===== src/rtl/io_bridge_if.sv =====
// Signal bundle between the processor/host side and io_bridge.
// The bridge takes the slave view; whoever drives the strobes and host handshakes takes the master view.
interface io_bridge_if #(
    parameter int WIDTH = 16,
    parameter int DEPTH = 4
);
    localparam int CW = $clog2(DEPTH) + 1;

    logic [WIDTH-1:0] ioOut;
    logic             io_wr;
    logic             io_rd;
    logic [WIDTH-1:0] ioIn;

    logic [WIDTH-1:0] in_data;
    logic             in_valid;
    logic             in_ready;

    logic [WIDTH-1:0] out_data;
    logic             out_valid;
    logic             out_ready;

    logic [CW-1:0]    in_count;
    logic [CW-1:0]    out_count;
    logic             overflow;
    logic             underflow;

    modport slave (
        input  ioOut, io_wr, io_rd,
        input  in_data, in_valid, out_ready,
        output ioIn, in_ready, out_data, out_valid,
        output in_count, out_count, overflow, underflow
    );

    modport master (
        output ioOut, io_wr, io_rd,
        output in_data, in_valid, out_ready,
        input  ioIn, in_ready, out_data, out_valid,
        input  in_count, out_count, overflow, underflow
    );
endinterface


===== src/rtl/io_bridge.sv =====
// Host-side bridge for the processor's 16-bit I/O port.
// It holds one FIFO toward the processor and one FIFO from it, plus sticky error flags.
module io_bridge_fifo #(
    parameter int WIDTH = 16,
    parameter int DEPTH = 4
) (
    input  logic                     clk,
    input  logic                     Reset,
    input  logic                     i_push,
    input  logic [WIDTH-1:0]         i_data,
    input  logic                     i_pop,
    output logic [WIDTH-1:0]         o_head,
    output logic                     o_full,
    output logic                     o_empty,
    output logic [$clog2(DEPTH):0]   o_count
);
    localparam int PW = $clog2(DEPTH) + 1;

    logic [WIDTH-1:0] r_mem [DEPTH];
    logic [PW-1:0]    r_wr_ptr;
    logic [PW-1:0]    r_rd_ptr;
    logic             w_do_push;
    logic             w_do_pop;

    // The extra pointer MSB tells a full queue apart from an empty one.
    assign o_empty = (r_wr_ptr == r_rd_ptr);
    assign o_full  = (r_wr_ptr[PW-1] != r_rd_ptr[PW-1]) &&
                     (r_wr_ptr[PW-2:0] == r_rd_ptr[PW-2:0]);
    assign o_count = r_wr_ptr - r_rd_ptr;

    // Full and empty are registered status, so a pop never frees room for a push in the same cycle.
    assign w_do_push = i_push && !o_full;
    assign w_do_pop  = i_pop && !o_empty;

    assign o_head = o_empty ? '0 : r_mem[r_rd_ptr[PW-2:0]];

    always_ff @(posedge clk) begin
        if (Reset) begin
            r_wr_ptr <= '0;
            r_rd_ptr <= '0;
        end else begin
            if (w_do_push) begin
                r_wr_ptr <= r_wr_ptr + 1'b1;
            end
            if (w_do_pop) begin
                r_rd_ptr <= r_rd_ptr + 1'b1;
            end
        end
    end

    always_ff @(posedge clk) begin
        if (!Reset && w_do_push) begin
            r_mem[r_wr_ptr[PW-2:0]] <= i_data;
        end
    end
endmodule

module io_bridge #(
    parameter int WIDTH = 16,
    parameter int DEPTH = 4
) (
    input  logic        clk,
    input  logic        Reset,
    io_bridge_if.slave  bus
);
    logic w_in_full;
    logic w_in_empty;
    logic w_out_full;
    logic w_out_empty;
    logic r_overflow;
    logic r_underflow;

    io_bridge_fifo #(
        .WIDTH (WIDTH),
        .DEPTH (DEPTH)
    ) u_in_fifo (
        .clk     (clk),
        .Reset   (Reset),
        .i_push  (bus.in_valid),
        .i_data  (bus.in_data),
        .i_pop   (bus.io_rd),
        .o_head  (bus.ioIn),
        .o_full  (w_in_full),
        .o_empty (w_in_empty),
        .o_count (bus.in_count)
    );

    io_bridge_fifo #(
        .WIDTH (WIDTH),
        .DEPTH (DEPTH)
    ) u_out_fifo (
        .clk     (clk),
        .Reset   (Reset),
        .i_push  (bus.io_wr),
        .i_data  (bus.ioOut),
        .i_pop   (bus.out_ready),
        .o_head  (bus.out_data),
        .o_full  (w_out_full),
        .o_empty (w_out_empty),
        .o_count (bus.out_count)
    );

    assign bus.in_ready  = !w_in_full;
    assign bus.out_valid = !w_out_empty;

    // The processor strobes are never stalled, so misuse is only recorded.
    always_ff @(posedge clk) begin
        if (Reset) begin
            r_overflow  <= 1'b0;
            r_underflow <= 1'b0;
        end else begin
            if (bus.io_wr && w_out_full) begin
                r_overflow <= 1'b1;
            end
            if (bus.io_rd && w_in_empty) begin
                r_underflow <= 1'b1;
            end
        end
    end

    assign bus.overflow  = r_overflow;
    assign bus.underflow = r_underflow;
endmodule

===== src/flat_wrapper.sv =====
// flat-port wrapper written by rule: the top's interface ports become plain ports
module io_bridge_flat 
#(
    parameter int WIDTH = 16,
    parameter int DEPTH = 4
)
  (clk, Reset, bus_ioOut, bus_io_wr, bus_io_rd, bus_in_data, bus_in_valid, bus_out_ready, bus_ioIn, bus_in_ready, bus_out_data, bus_out_valid, bus_in_count, bus_out_count, bus_overflow, bus_underflow);
  io_bridge_if #(.WIDTH(WIDTH), .DEPTH(DEPTH)) bus_i ();
  input  logic clk;
  input  logic Reset;
  input wire logic [$bits(bus_i.ioOut)-1:0] bus_ioOut;
  input wire logic [$bits(bus_i.io_wr)-1:0] bus_io_wr;
  input wire logic [$bits(bus_i.io_rd)-1:0] bus_io_rd;
  input wire logic [$bits(bus_i.in_data)-1:0] bus_in_data;
  input wire logic [$bits(bus_i.in_valid)-1:0] bus_in_valid;
  input wire logic [$bits(bus_i.out_ready)-1:0] bus_out_ready;
  output wire logic [$bits(bus_i.ioIn)-1:0] bus_ioIn;
  output wire logic [$bits(bus_i.in_ready)-1:0] bus_in_ready;
  output wire logic [$bits(bus_i.out_data)-1:0] bus_out_data;
  output wire logic [$bits(bus_i.out_valid)-1:0] bus_out_valid;
  output wire logic [$bits(bus_i.in_count)-1:0] bus_in_count;
  output wire logic [$bits(bus_i.out_count)-1:0] bus_out_count;
  output wire logic [$bits(bus_i.overflow)-1:0] bus_overflow;
  output wire logic [$bits(bus_i.underflow)-1:0] bus_underflow;
  assign bus_i.ioOut = bus_ioOut;
  assign bus_i.io_wr = bus_io_wr;
  assign bus_i.io_rd = bus_io_rd;
  assign bus_i.in_data = bus_in_data;
  assign bus_i.in_valid = bus_in_valid;
  assign bus_i.out_ready = bus_out_ready;
  assign bus_ioIn = bus_i.ioIn;
  assign bus_in_ready = bus_i.in_ready;
  assign bus_out_data = bus_i.out_data;
  assign bus_out_valid = bus_i.out_valid;
  assign bus_in_count = bus_i.in_count;
  assign bus_out_count = bus_i.out_count;
  assign bus_overflow = bus_i.overflow;
  assign bus_underflow = bus_i.underflow;
  io_bridge #(.WIDTH(WIDTH), .DEPTH(DEPTH)) u_core (.clk(clk), .Reset(Reset), .bus(bus_i));
endmodule

===== config.mk =====
export PLATFORM = ihp-sg13g2
export DESIGN_NAME = io_bridge_flat
export DESIGN_NICKNAME = d
export VERILOG_FILES = /design/src/rtl/io_bridge_if.sv /design/src/rtl/io_bridge.sv /design/src/flat_wrapper.sv
export SDC_FILE = /design/constraint.sdc
export NUM_CORES = 1
export LEC_CHECK = 0
export ABC_AREA = 1
export BUFFER_PORTS_ARGS = -buffer_cell sg13g2_buf_4
export CAP_MARGIN = 20
export CELL_PAD_IN_SITES_DETAIL_PLACEMENT = 0
export CELL_PAD_IN_SITES_GLOBAL_PLACEMENT = 1
export CORE_ASPECT_RATIO = 0.9
export CORE_MARGIN = 24
export CORE_UTILIZATION = 51
export CTS_BUF_LIST = sg13g2_buf_4 sg13g2_buf_8
export DETAILED_ROUTE_END_ITERATION = 8
export PLACE_DENSITY_LB_ADDON = 0.1
export SLEW_MARGIN = 25
export SYNTH_ARGS = -nofsm -noshare
export SYNTH_HDL_FRONTEND = slang
export SYNTH_SLANG_ARGS = --single-unit

===== constraint.sdc =====
create_clock -name clk -period 2.1 [get_ports clk]
set_clock_uncertainty 0.1 [all_clocks]
set_input_delay 0 -clock clk [delete_from_list [all_inputs] [get_ports clk]]
set_output_delay 0 -clock clk [all_outputs]
set_load 0.02 [all_outputs]

===== ihp-sg13g2_excerpts/config.mk =====
# From ihp-sg13g2/config.mk (excerpt)
# The design's config.mk overrides what is set with ?=.
export DONT_USE_CELLS += \
sg13g2_lgcp_1 \
sg13g2_sighold \
sg13g2_slgcp_1 \
sg13g2_dfrbp_2
export IO_PLACER_V ?= Metal2
export IO_PLACER_H ?= Metal3
export MIN_ROUTING_LAYER    ?= Metal2
export MAX_ROUTING_LAYER    ?= Metal5

===== ihp-sg13g2_excerpts/tech.lef =====
# From ihp-sg13g2/lef/sg13g2_tech.lef (excerpt)
LAYER Metal2
  TYPE ROUTING ;
  DIRECTION VERTICAL ;
  PITCH 0.48 ;
  WIDTH 0.20 ;
END Metal2
LAYER Metal3
  TYPE ROUTING ;
  DIRECTION HORIZONTAL ;
  PITCH 0.42 ;
  WIDTH 0.20 ;
END Metal3
LAYER Metal4
  TYPE ROUTING ;
  DIRECTION VERTICAL ;
  PITCH 0.48 ;
  WIDTH 0.20 ;
END Metal4
LAYER Metal5
  TYPE ROUTING ;
  DIRECTION HORIZONTAL ;
  PITCH 0.42 ;
  WIDTH 0.20 ;
END Metal5
# From ihp-sg13g2/lef/sg13g2_stdcell.lef (excerpt)
SITE CoreSite
  CLASS CORE ;
  SIZE 0.48 BY 3.78 ;
END CoreSite

===== ihp-sg13g2_excerpts/setRC.tcl =====
# From ihp-sg13g2/setRC.tcl (excerpt)
# Resistance in kohm and capacitance in pF, per um of wire. Final timing uses extracted values instead.
set_layer_rc -layer Metal2 -resistance 2.53519E-03 -capacitance 1.69121E-04
set_layer_rc -layer Metal3 -resistance 1.54329E-03 -capacitance 1.82832E-04
set_layer_rc -layer Metal4 -resistance 6.31424E-04 -capacitance 1.66454E-04
set_layer_rc -layer Metal5 -resistance 6.84051E-04 -capacitance 8.57431E-05
set_wire_rc -signal -resistance 2.07259E-03 -capacitance 1.73072E-04
set_wire_rc -clock -resistance 2.48603E-03 -capacitance 1.44812E-04

===== ihp-sg13g2_excerpts/cells.lib =====
/* Parts of the Liberty data used for synthesis and timing (excerpt, values as in the source). It
   holds, for a selection of cell families, the type with the most instances after synthesis of run
   1. It also covers part of the worst setup path after layout of run 1. Delay tables are given for
   some arcs of that path. Other cells, attributes and tables are omitted. */
/* ihp-sg13g2/lib/sg13g2_stdcell_typ_1p20V_25C.lib */
library (sg13g2_stdcell_typ_1p20V_25C) {
  delay_model : table_lookup;
  capacitive_load_unit (1,pf);
  leakage_power_unit : "1pW";
  time_unit : "1ns";
  voltage_unit : "1V";
  input_threshold_pct_fall : 50;
  input_threshold_pct_rise : 50;
  nom_temperature : 25;
  nom_voltage : 1.2;
  output_threshold_pct_fall : 50;
  output_threshold_pct_rise : 50;
  slew_lower_threshold_pct_fall : 20;
  slew_lower_threshold_pct_rise : 20;
  slew_upper_threshold_pct_fall : 80;
  slew_upper_threshold_pct_rise : 80;
  operating_conditions (sg13g2_stdcell_typ_1p20V_25C) {
    process : 1;
    temperature : 25;
    voltage : 1.2;
  }
  lu_table_template (TIMING_DELAY_7x7ds1) {
    variable_1 : input_net_transition;
    variable_2 : total_output_net_capacitance;
  }
  cell (sg13g2_buf_1) {
    area : 7.2576;
    pin (X) {
      direction : "output";
      function : "A";
      max_capacitance : 0.3;
      timing () {
        related_pin : "A";
        timing_sense : positive_unate;
        timing_type : combinational;
        cell_rise (TIMING_DELAY_7x7ds1) {
          index_1 ("0.0186, 0.0966, 0.174, 0.3294, 0.6408, 1.263, 2.5074");
          index_2 ("0.001, 0.0234, 0.039, 0.0648, 0.108, 0.18, 0.3");
          values ( \
            "0.0497009, 0.115315, 0.158891, 0.230819, 0.350969, 0.551218, 0.884669", \
            "0.0829743, 0.149228, 0.192875, 0.26469, 0.385024, 0.585176, 0.91895", \
            "0.103788, 0.170779, 0.214343, 0.286279, 0.406452, 0.606907, 0.940268", \
            "0.132908, 0.202704, 0.246186, 0.317797, 0.437829, 0.63809, 0.971759", \
            "0.172056, 0.249008, 0.292117, 0.363637, 0.483223, 0.683356, 1.01661", \
            "0.224761, 0.315172, 0.358203, 0.429152, 0.5489, 0.747993, 1.08054", \
            "0.295565, 0.406667, 0.45348, 0.525325, 0.64542, 0.845755, 1.1786" \
          );
        }
      }
    }
    pin (A) {
      direction : "input";
      capacitance : 0.00226339;
      rise_capacitance : 0.00229273;
      fall_capacitance : 0.00223405;
    }
  }
  cell (sg13g2_dfrbpq_1) {
    area : 48.9888;
    cell_leakage_power : 510.516;
    pin (Q) {
      direction : "output";
      function : "IQ";
      max_capacitance : 0.3;
    }
    pin (CLK) {
      direction : "input";
      capacitance : 0.00276968;
      rise_capacitance : 0.00296935;
      fall_capacitance : 0.00253673;
    }
    pin (D) {
      direction : "input";
      capacitance : 0.00141962;
      rise_capacitance : 0.00140953;
      fall_capacitance : 0.00142972;
    }
    pin (RESET_B) {
      direction : "input";
      capacitance : 0.00508666;
      rise_capacitance : 0.00509659;
      fall_capacitance : 0.00507838;
    }
    ff (IQ,IQN) {
      clear : "RESET_B'";
      clocked_on : "CLK";
      next_state : "D";
    }
  }
  cell (sg13g2_inv_1) {
    area : 5.4432;
    cell_leakage_power : 63.0032;
    pin (Y) {
      direction : "output";
      function : "!(A)";
      max_capacitance : 0.3;
    }
    pin (A) {
      direction : "input";
      capacitance : 0.00286745;
      rise_capacitance : 0.0029192;
      fall_capacitance : 0.00281571;
    }
  }
  cell (sg13g2_nand2_1) {
    area : 7.2576;
    cell_leakage_power : 81.2456;
    pin (Y) {
      direction : "output";
      function : "!(A*B)";
      max_capacitance : 0.3;
      timing () {
        related_pin : "B";
        timing_sense : negative_unate;
        timing_type : combinational;
        cell_fall (TIMING_DELAY_7x7ds1) {
          index_1 ("0.0186, 0.0966, 0.174, 0.3294, 0.6408, 1.263, 2.5074");
          index_2 ("0.001, 0.0234, 0.039, 0.0648, 0.108, 0.18, 0.3");
          values ( \
            "0.0350609, 0.128175, 0.191859, 0.297118, 0.473446, 0.766725, 1.25585", \
            "0.0596944, 0.16506, 0.229528, 0.335047, 0.5114, 0.805367, 1.2942", \
            "0.0739712, 0.196359, 0.264002, 0.370969, 0.547623, 0.84148, 1.33094", \
            "0.0923331, 0.247586, 0.323694, 0.43819, 0.618674, 0.913244, 1.40263", \
            "0.116725, 0.327295, 0.421046, 0.55329, 0.750662, 1.05624, 1.54838", \
            "0.151386, 0.445147, 0.56843, 0.735453, 0.970356, 1.31214, 1.83084", \
            "0.202186, 0.606791, 0.781096, 1.00635, 1.30755, 1.72415, 2.31785" \
          );
        }
      }
    }
    pin (A) {
      direction : "input";
      capacitance : 0.00288593;
      rise_capacitance : 0.00292764;
      fall_capacitance : 0.00284422;
    }
    pin (B) {
      direction : "input";
      capacitance : 0.00297812;
      rise_capacitance : 0.00309603;
      fall_capacitance : 0.0028602;
    }
  }
}

* Use of the excerpt's cells after synthesis of run 1 *
instances and area
  cell              number  area (µm²)
  nand2_1           275     1995.8
  dfrbpq_1          146     7152.4
  inv_1             81      440.9
  buf_1             31      225.0
  other types (19)  391     4079.4
  total             924     13893.5

* Worst setup path after layout of run 1, arc by arc *
Loads are pin plus wire capacitance. Wire resistance can move a delay away from a plain table lookup.

launch
  path type = reg-to-output
  clock arrival at the launching flip-flop = 0.3057 ns

arc by arc
  cell      arc       edges         wire delay to the input (ns)  input transition (ns)  fanout  load capacitance (pF)  cell delay (ns)  arrival at the output (ns)
  dfrbpq_1  CLK to Q  rise to rise  0.0000                        0.0267                 7       0.0333                 0.2530           0.5587
  xnor2_1   B to Y    rise to rise  0.0003                        0.1405                 4       0.0157                 0.1838           0.7427
  nand2_1   B to Y    rise to fall  0.0001                        0.1656                 2       0.0079                 0.1094           0.8522
  nor2_1    B to Y    fall to rise  0.0001                        0.0732                 8       0.0384                 0.2787           1.1310
  buf_2     A to X    rise to rise  0.0008                        0.3260                 4       0.0234                 0.1893           1.3212
  buf_1     A to X    rise to rise  0.0005                        0.0659                 8       0.0338                 0.1644           1.4861
  nor2_1    A to Y    rise to fall  0.0002                        0.1432                 1       0.0069                 0.0826           1.5689
  buf_4     A to X    fall to fall  0.0001                        0.0533                 1       0.0236                 0.0947           1.6637

end of the path
  data arrival time = 1.6641 ns
  data required time = 2.0000 ns
  slack = 0.3359 ns

==> results of run 1 <==
-- metal layers --
metal	part of all wire, %	wire length (um)	global-route usage [%]	vias to the layer above
Metal3	47	12500	14.2	69
Metal1	-	-	-	3615
Metal2	51	13800	18.7	2796
Metal4	1.4	367	0	6
Metal5	0.32	85	0	-
-- flip-flops by register name (all words and copies together), names as in the netlist, named ones only --
signal and count:
u_core.u_in_fifo.r_mem 64, u_core.u_out_fifo.r_mem 64, u_core.u_in_fifo.r_rd_ptr 3, u_core.u_in_fifo.r_wr_ptr 3, u_core.u_out_fifo.r_rd_ptr 3, u_core.u_out_fifo.r_wr_ptr 3, u_core.bus.overflow 1, u_core.bus.underflow 1
-- cell usage after synthesis (12+ instances only) --
master    instances
nand3_1         101
a21oi_1          43
nand2b_1         16
buf_8            15
xnor2_1          12
buf_4            14
a22oi_1          32
nor2_1           49
inv_1            81
mux2_1           16
nand2_1         275
dfrbpq_1        146
buf_1            31
o21ai_1          50
-- stage by stage --
step           worst slack [ps]  hold WS (ps)  total power, W  util [%]  area, um^2
2_1_floorplan               893        -0.629         0.00593         -       14900
3_5_place_dp                518          60.1         0.00656      60.3       15900
5_1_grt                     111          93.0         0.00962      67.4       17700
4_1_cts                     276           104         0.00924      67.4       17700
6_report                    336           120         0.00920      67.4       17700
3_3_place_gp                545          56.4         0.00654      60.3       15900
-- layout make-up --
cell class                 instances  area share, %
inverter                          81           2.49
sequential                       146           40.4
timing repair buffer             202           13.6
tie                              146           5.98
clock buffer                      49           6.53
multi-input combinational        626           30.6
clock inverter                    14          0.430
-- logic make-up (layout without fill, tap and decap cells) --
family,Yosys count,in the layout,synth area share [%]
xor gates and xnor gates,16,16,1.67
other,1,146,0.0522
muxes,16,16,2.09
and+or+nand+nor,469,469,26.7
buffers and inverters,151,346,9.45
DFF,146,146,51.5
AOI/OAI and AO/OA,125,125,8.57
-- critical path, cell delays in order (launching register included) --
cell      delay, ps
dfrbpq_1        250
xnor2_1         180
nand2_1         110
nor2_1          280
buf_2           190
buf_1           160
nor2_1           80
buf_4            90
-- layout by cell type (no fill, tap or decap) --
cell	n
a21oi_1	43
nand2_1	275
nor3_2	3
xor2_1	4
buf_2	5
nand2b_1	16
nand4_1	6
inv_1	95
buf_4	80
nor2_2	3
a22oi_1	32
nand3_1	101
xnor2_1	12
buf_1	79
dlygate4sd3_1	38
nor2_1	49
dfrbpq_1	146
tiehi	146
mux2_1	16
buf_8	49
nor2b_1	10
nor3_1	5
o21ai_1	50
nand2_2	1
-- final timing paths --
check / endpoint / slack (ps) / cells after the start
setup reg to reg: u_core.u_out_fifo.r_rd_ptr[2] / 450 / 7
hold / removal: u_core.bus.overflow / 120 / 3
hold reg to reg: u_core.u_out_fifo.r_mem[0][3] / 190 / 2
setup / recovery: bus_ioIn[13] / 340 / 7
-- power by group --
part	switching [W]	internal [W]	total, W
Clock	0.000909	0.00172	0.00263
Combinational	0.000945	0.000797	0.00174
Sequential	0.000195	0.00463	0.00482
==> flow_metrics.env, run 1 <==
export IMPL_hold_buffers=38
export IMPL_yosysWarningCount=1
export IMPL_routabilityCongestion=0.507
export IMPL_clock_latency_ps=310
export IMPL_fillers=1334
export IMPL_grt_first_pass_wirelength_mm=43.2
export IMPL_drv_cap=0
export IMPL_netlist_area_um2=13900
export IMPL_grt_pass1_vias=6858
export IMPL_ctsRootBufferMaster="buf_8"
export IMPL_critPathMaxFanout=8
export IMPL_cts_tree="built"
export IMPL_cts_resized=0
export IMPL_postRouteAntennaNets=0
export IMPL_placeableCoreArea_um2=26300
export IMPL_tns_ps=0
export IMPL_track_usage_pct=8.12
export IMPL_drt_initial_drc_count=286
export IMPL_crit_path_end_kind="primary output"
export IMPL_critical_path_class="register to primary output"
export IMPL_clkTransAtPathRegs_ps=30
export IMPL_viasPerCell=5.13
export IMPL_synth_area_leaders="dfrbpq_1, nand2_1, nand3_1"
export IMPL_outcome="complete, but fails checks"
export IMPL_vias=6486
export IMPL_synth_cells=924
export IMPL_hp_start="Reset"
export IMPL_synth_cell_types=23
export IMPL_cts_htree_levels=5
export IMPL_finalNonFillerCells=1264
export IMPL_die_w_um=222
export IMPL_finalCritPeriodShare_pct=84.0
export IMPL_p_per_area_nw_per_um2=520
export IMPL_seq_area_um2=7150
export IMPL_routed_wl_mm=26.8
export IMPL_synth_top_area_share_pct=51.5
export IMPL_violations="max-fanout violations"
export IMPL_clockBufferDepth=3
export IMPL_port_buffers=79
export IMPL_r2r_start="u_core.u_out_fifo.r_wr_ptr[1]"
export IMPL_multiInputGateArea_um2=5420
export IMPL_start_util_pct=52.9
export IMPL_cp_required_ps=2000
export IMPL_drive_above_1_share_pct=11.2
export IMPL_setup_viol=0
export IMPL_relSlewSlack_pct=83.6
export IMPL_syn_area_per_cell_um2=15.0
export IMPL_crit_start="u_core.u_in_fifo.r_wr_ptr[1]"
export IMPL_ir_worst_vdd_v=0.00762
export IMPL_ys_seq_elements=146
export IMPL_finalHoldViolations=0
export IMPL_cts_sinks=146
export IMPL_rsz0062_at_grt="false"
export IMPL_drv_fanout=1
export IMPL_fp_dieH_um=205
export IMPL_cts_setup_buffers=0
export IMPL_grt_ovfl_total=0
export IMPL_taps=0
export IMPL_critPathLaunchType="register"
export IMPL_area_growth_pct=27.4
export IMPL_num_antenna_cells=0
export IMPL_cts_buffers=49
export IMPL_drc=0
export IMPL_hold_class="input port to register"
export IMPL_synthFlopType="dfrbpq_1"
export IMPL_dieArea_um2=45400
export IMPL_synth_top_cell_by_area="dfrbpq_1"
export IMPL_grt_start_max_net_pins=17
export IMPL_rows=40
export IMPL_fmaxAchievable_ghz=0.567
export IMPL_power_leakage_nw=642
export IMPL_yosysSeqAreaShare_pct=51.5
export IMPL_fin_nets=1290
export IMPL_worst_pin_slew_ps=412
export IMPL_hpwl_mm=20.4
export IMPL_first_pass_iters=4
export IMPL_place_inst=1163
export IMPL_post_route_min_period_ps=1760
export IMPL_wl_per_cell_um=21.2
export IMPL_arrival_ps=1660
export IMPL_pin_count=80
export IMPL_maxSlewViolCount=0
export IMPL_antenna_found_initial=0
Power figures use the tool's default switching activity.
==> run 2: changes to the inputs <==
Settings changed: CORE_UTILIZATION 51 to 48.
Clock period 2.1 ns to 1.8 ns, I/O delays scaled along.
==> run 2 against run 1 <==
  * The flow still finishes with violations (max-fanout violations)
  * Worst setup slack worse by 130 ps
  * Final area rose by 0.71%
  * Sequential cell count stayed put
  * Global-route usage fell by 0.24 points
  * Routed wire length grew 3.4%
  * Combinational power up 19%
  * Non-clock buffer count increased by 14
  * Highest routed layer is now Metal4
  * Critical path depth stayed put
==> flow_metrics.env, run 2 (synthesis gave the netlist of run 1 again) <==
export IMPL_viasPerCell=5.12
export IMPL_cp_required_ps=1870
export IMPL_critPathLaunchType="register"
export IMPL_hp_start="Reset"
export IMPL_pin_count=80
export IMPL_grt_first_pass_wirelength_mm=44.1
export IMPL_num_antenna_cells=0
export IMPL_placeableCoreArea_um2=28400
export IMPL_antenna_found_initial=0
export IMPL_min_path_cells=3
export IMPL_fin_nets=1304
export IMPL_drive_above_1_share_pct=11.4
export IMPL_pwr_share_comb_pct=19.2
export IMPL_ctsRootBufferMaster="buf_8"
export IMPL_reg2reg_to="u_core.u_in_fifo.r_mem[0][4]"
export IMPL_vias=6542
export IMPL_pwr_share_clk_pct=28.6
export IMPL_clockBufferDepth=3
export IMPL_drv_cap=0
export IMPL_critical_path_class="register to register"
export IMPL_crit_start="u_core.u_in_fifo.r_wr_ptr[1]"
export IMPL_cts_sinks=146
export IMPL_rows=42
export IMPL_cts_htree_levels=5
export IMPL_grt_pass1_vias=7034
export IMPL_dieArea_um2=47600
export IMPL_grt_ovfl_total=0
export IMPL_port_buffers=79
export IMPL_switching_share_pct=22.4
export IMPL_tns_ps=0
export IMPL_dr_wl_metal4_um=307
export IMPL_switchingPower_w=0.00242
export IMPL_wl_metal2_mm=14.1
export IMPL_internal_power_w=0.00836
export IMPL_relSlewSlack_pct=83.0
export IMPL_postLayoutCellArea_um2=17800
export IMPL_violations="max-fanout violations"
export IMPL_finalHoldViolations=0
export IMPL_cts_buffers=49
export IMPL_worst_pin_slew_ps=426
export IMPL_taps=0
export IMPL_worstRegToRegCells=7
export IMPL_area_growth_pct=28.3
export IMPL_hold_class="input port to register"
export IMPL_maxSlewViolCount=0
export IMPL_min_to="u_core.u_in_fifo.r_rd_ptr[0]"
export IMPL_reg2reg_slack_ps=200
export IMPL_postRouteAntennaNets=0
export IMPL_place_inst=1174
export IMPL_routed_wl_metal3_mm=13.2
export IMPL_fp_dieH_um=209
export IMPL_rsz0062_at_grt="false"
export IMPL_r2r_start="u_core.u_in_fifo.r_wr_ptr[1]"
export IMPL_outcome="complete, but fails checks"
export IMPL_drc=0
export IMPL_arrival_ps=1670
export IMPL_critPathMaxFanout=8
export IMPL_grt_start_max_net_pins=17
export IMPL_clock_latency_ps=310
export IMPL_drv_fanout=1
export IMPL_post_place_ws_ps=208
export IMPL_placed_area_um2=16000
export IMPL_ir_worst_vdd_v=0.0109
export IMPL_pwr_share_seq_pct=52.2
export IMPL_track_usage_pct=7.89
export IMPL_routabilityCongestion=0.525
export IMPL_power_leakage_nw=762
export IMPL_clkTransAtPathRegs_ps=30
export IMPL_p_per_area_nw_per_um2=604
export IMPL_fillers=1529
export IMPL_die_w_um=227
export IMPL_cts_tree="built"
export IMPL_drt_initial_drc_count=241
export IMPL_worst_slack_ps=205
export IMPL_hpwl_mm=20.9
export IMPL_routed_wl_mm=27.7
export IMPL_finalNonFillerCells=1278
export IMPL_wl_per_cell_um=21.7
export IMPL_setup_viol=0
export IMPL_first_pass_iters=6
export IMPL_post_route_min_period_ps=1600
export IMPL_layout_cells_most_common="nand2_1"
export IMPL_final_cell_mix="nand2_1, dfrbpq_1, tiehi"
export IMPL_finalCritPeriodShare_pct=88.6
export IMPL_crit_path_end_kind="register"
export IMPL_start_util_pct=48.9
export IMPL_fmaxAchievable_ghz=0.627
[run 2: layout make-up]
class	instances	area [um^2]	area share, %
Sequential cell	146	7150	40.1
Multi-Input combinational cell	626	5420	30.4
Timing Repair Buffer	216	2530	14.2
Clock buffer	49	1160	6.48
Tie cell	146	1060	5.94
Inverter	81	441	2.47
Clock inverter	14	76.2	0.427
[run 2: what timing repair did]
action                     CTS  global route
setup buffers                0             3
setup endpoints to repair    0            14
gates resized for setup      0             1
hold endpoints to repair   146             0
hold buffers                38             0
[run 2: critical path, cell delays in order (launching register included)]
cell	delay (ps)
dfrbpq_1	250
xnor2_1	160
nand3_1	150
nand2_2	110
nor2b_1	340
buf_1	230
nand2_1	80
o21ai_1	40
[run 2: power by group through the flow]
stage / clock network [W] / logic [W] / registers (W)
global route: 0.00327 / 0.00231 / 0.00567
floorplan: 0 / 0.00135 / 0.00557
global placement: 0 / 0.00201 / 0.00565
finish: 0.00308 / 0.00207 / 0.00562
detailed placement: 0 / 0.00202 / 0.00566
CTS: 0.00312 / 0.00209 / 0.00562
[run 2: worst max-delay path by stage]
stage,cells past startpoint,end
floorplan,9,u_core.u_in_fifo.r_mem[2][12]
global placement,7,u_core.u_in_fifo.r_mem[0][3]
detailed placement,7,u_core.u_in_fifo.r_mem[0][3]
CTS,7,bus_ioIn[9]
global route,6,bus_out_data[9]
finish,7,u_core.u_in_fifo.r_mem[0][4]
[run 2: metrics by stage]
stage	total power [W]	util, %	hold slack, ps
6_report	0.0108	62.7	136
5_1_grt	0.0113	62.7	132
4_1_cts	0.0108	62.7	106
3_5_place_dp	0.00768	56.1	64.7
3_3_place_gp	0.00766	56.1	63.2
2_1_floorplan	0.00692	-	-0.629
[run 2: per-layer routing]
metal,track usage [%],share of wire (%)
Metal3,14.0,48
Metal5,0,0
Metal2,17.8,51
Metal4,0.0363,1.1
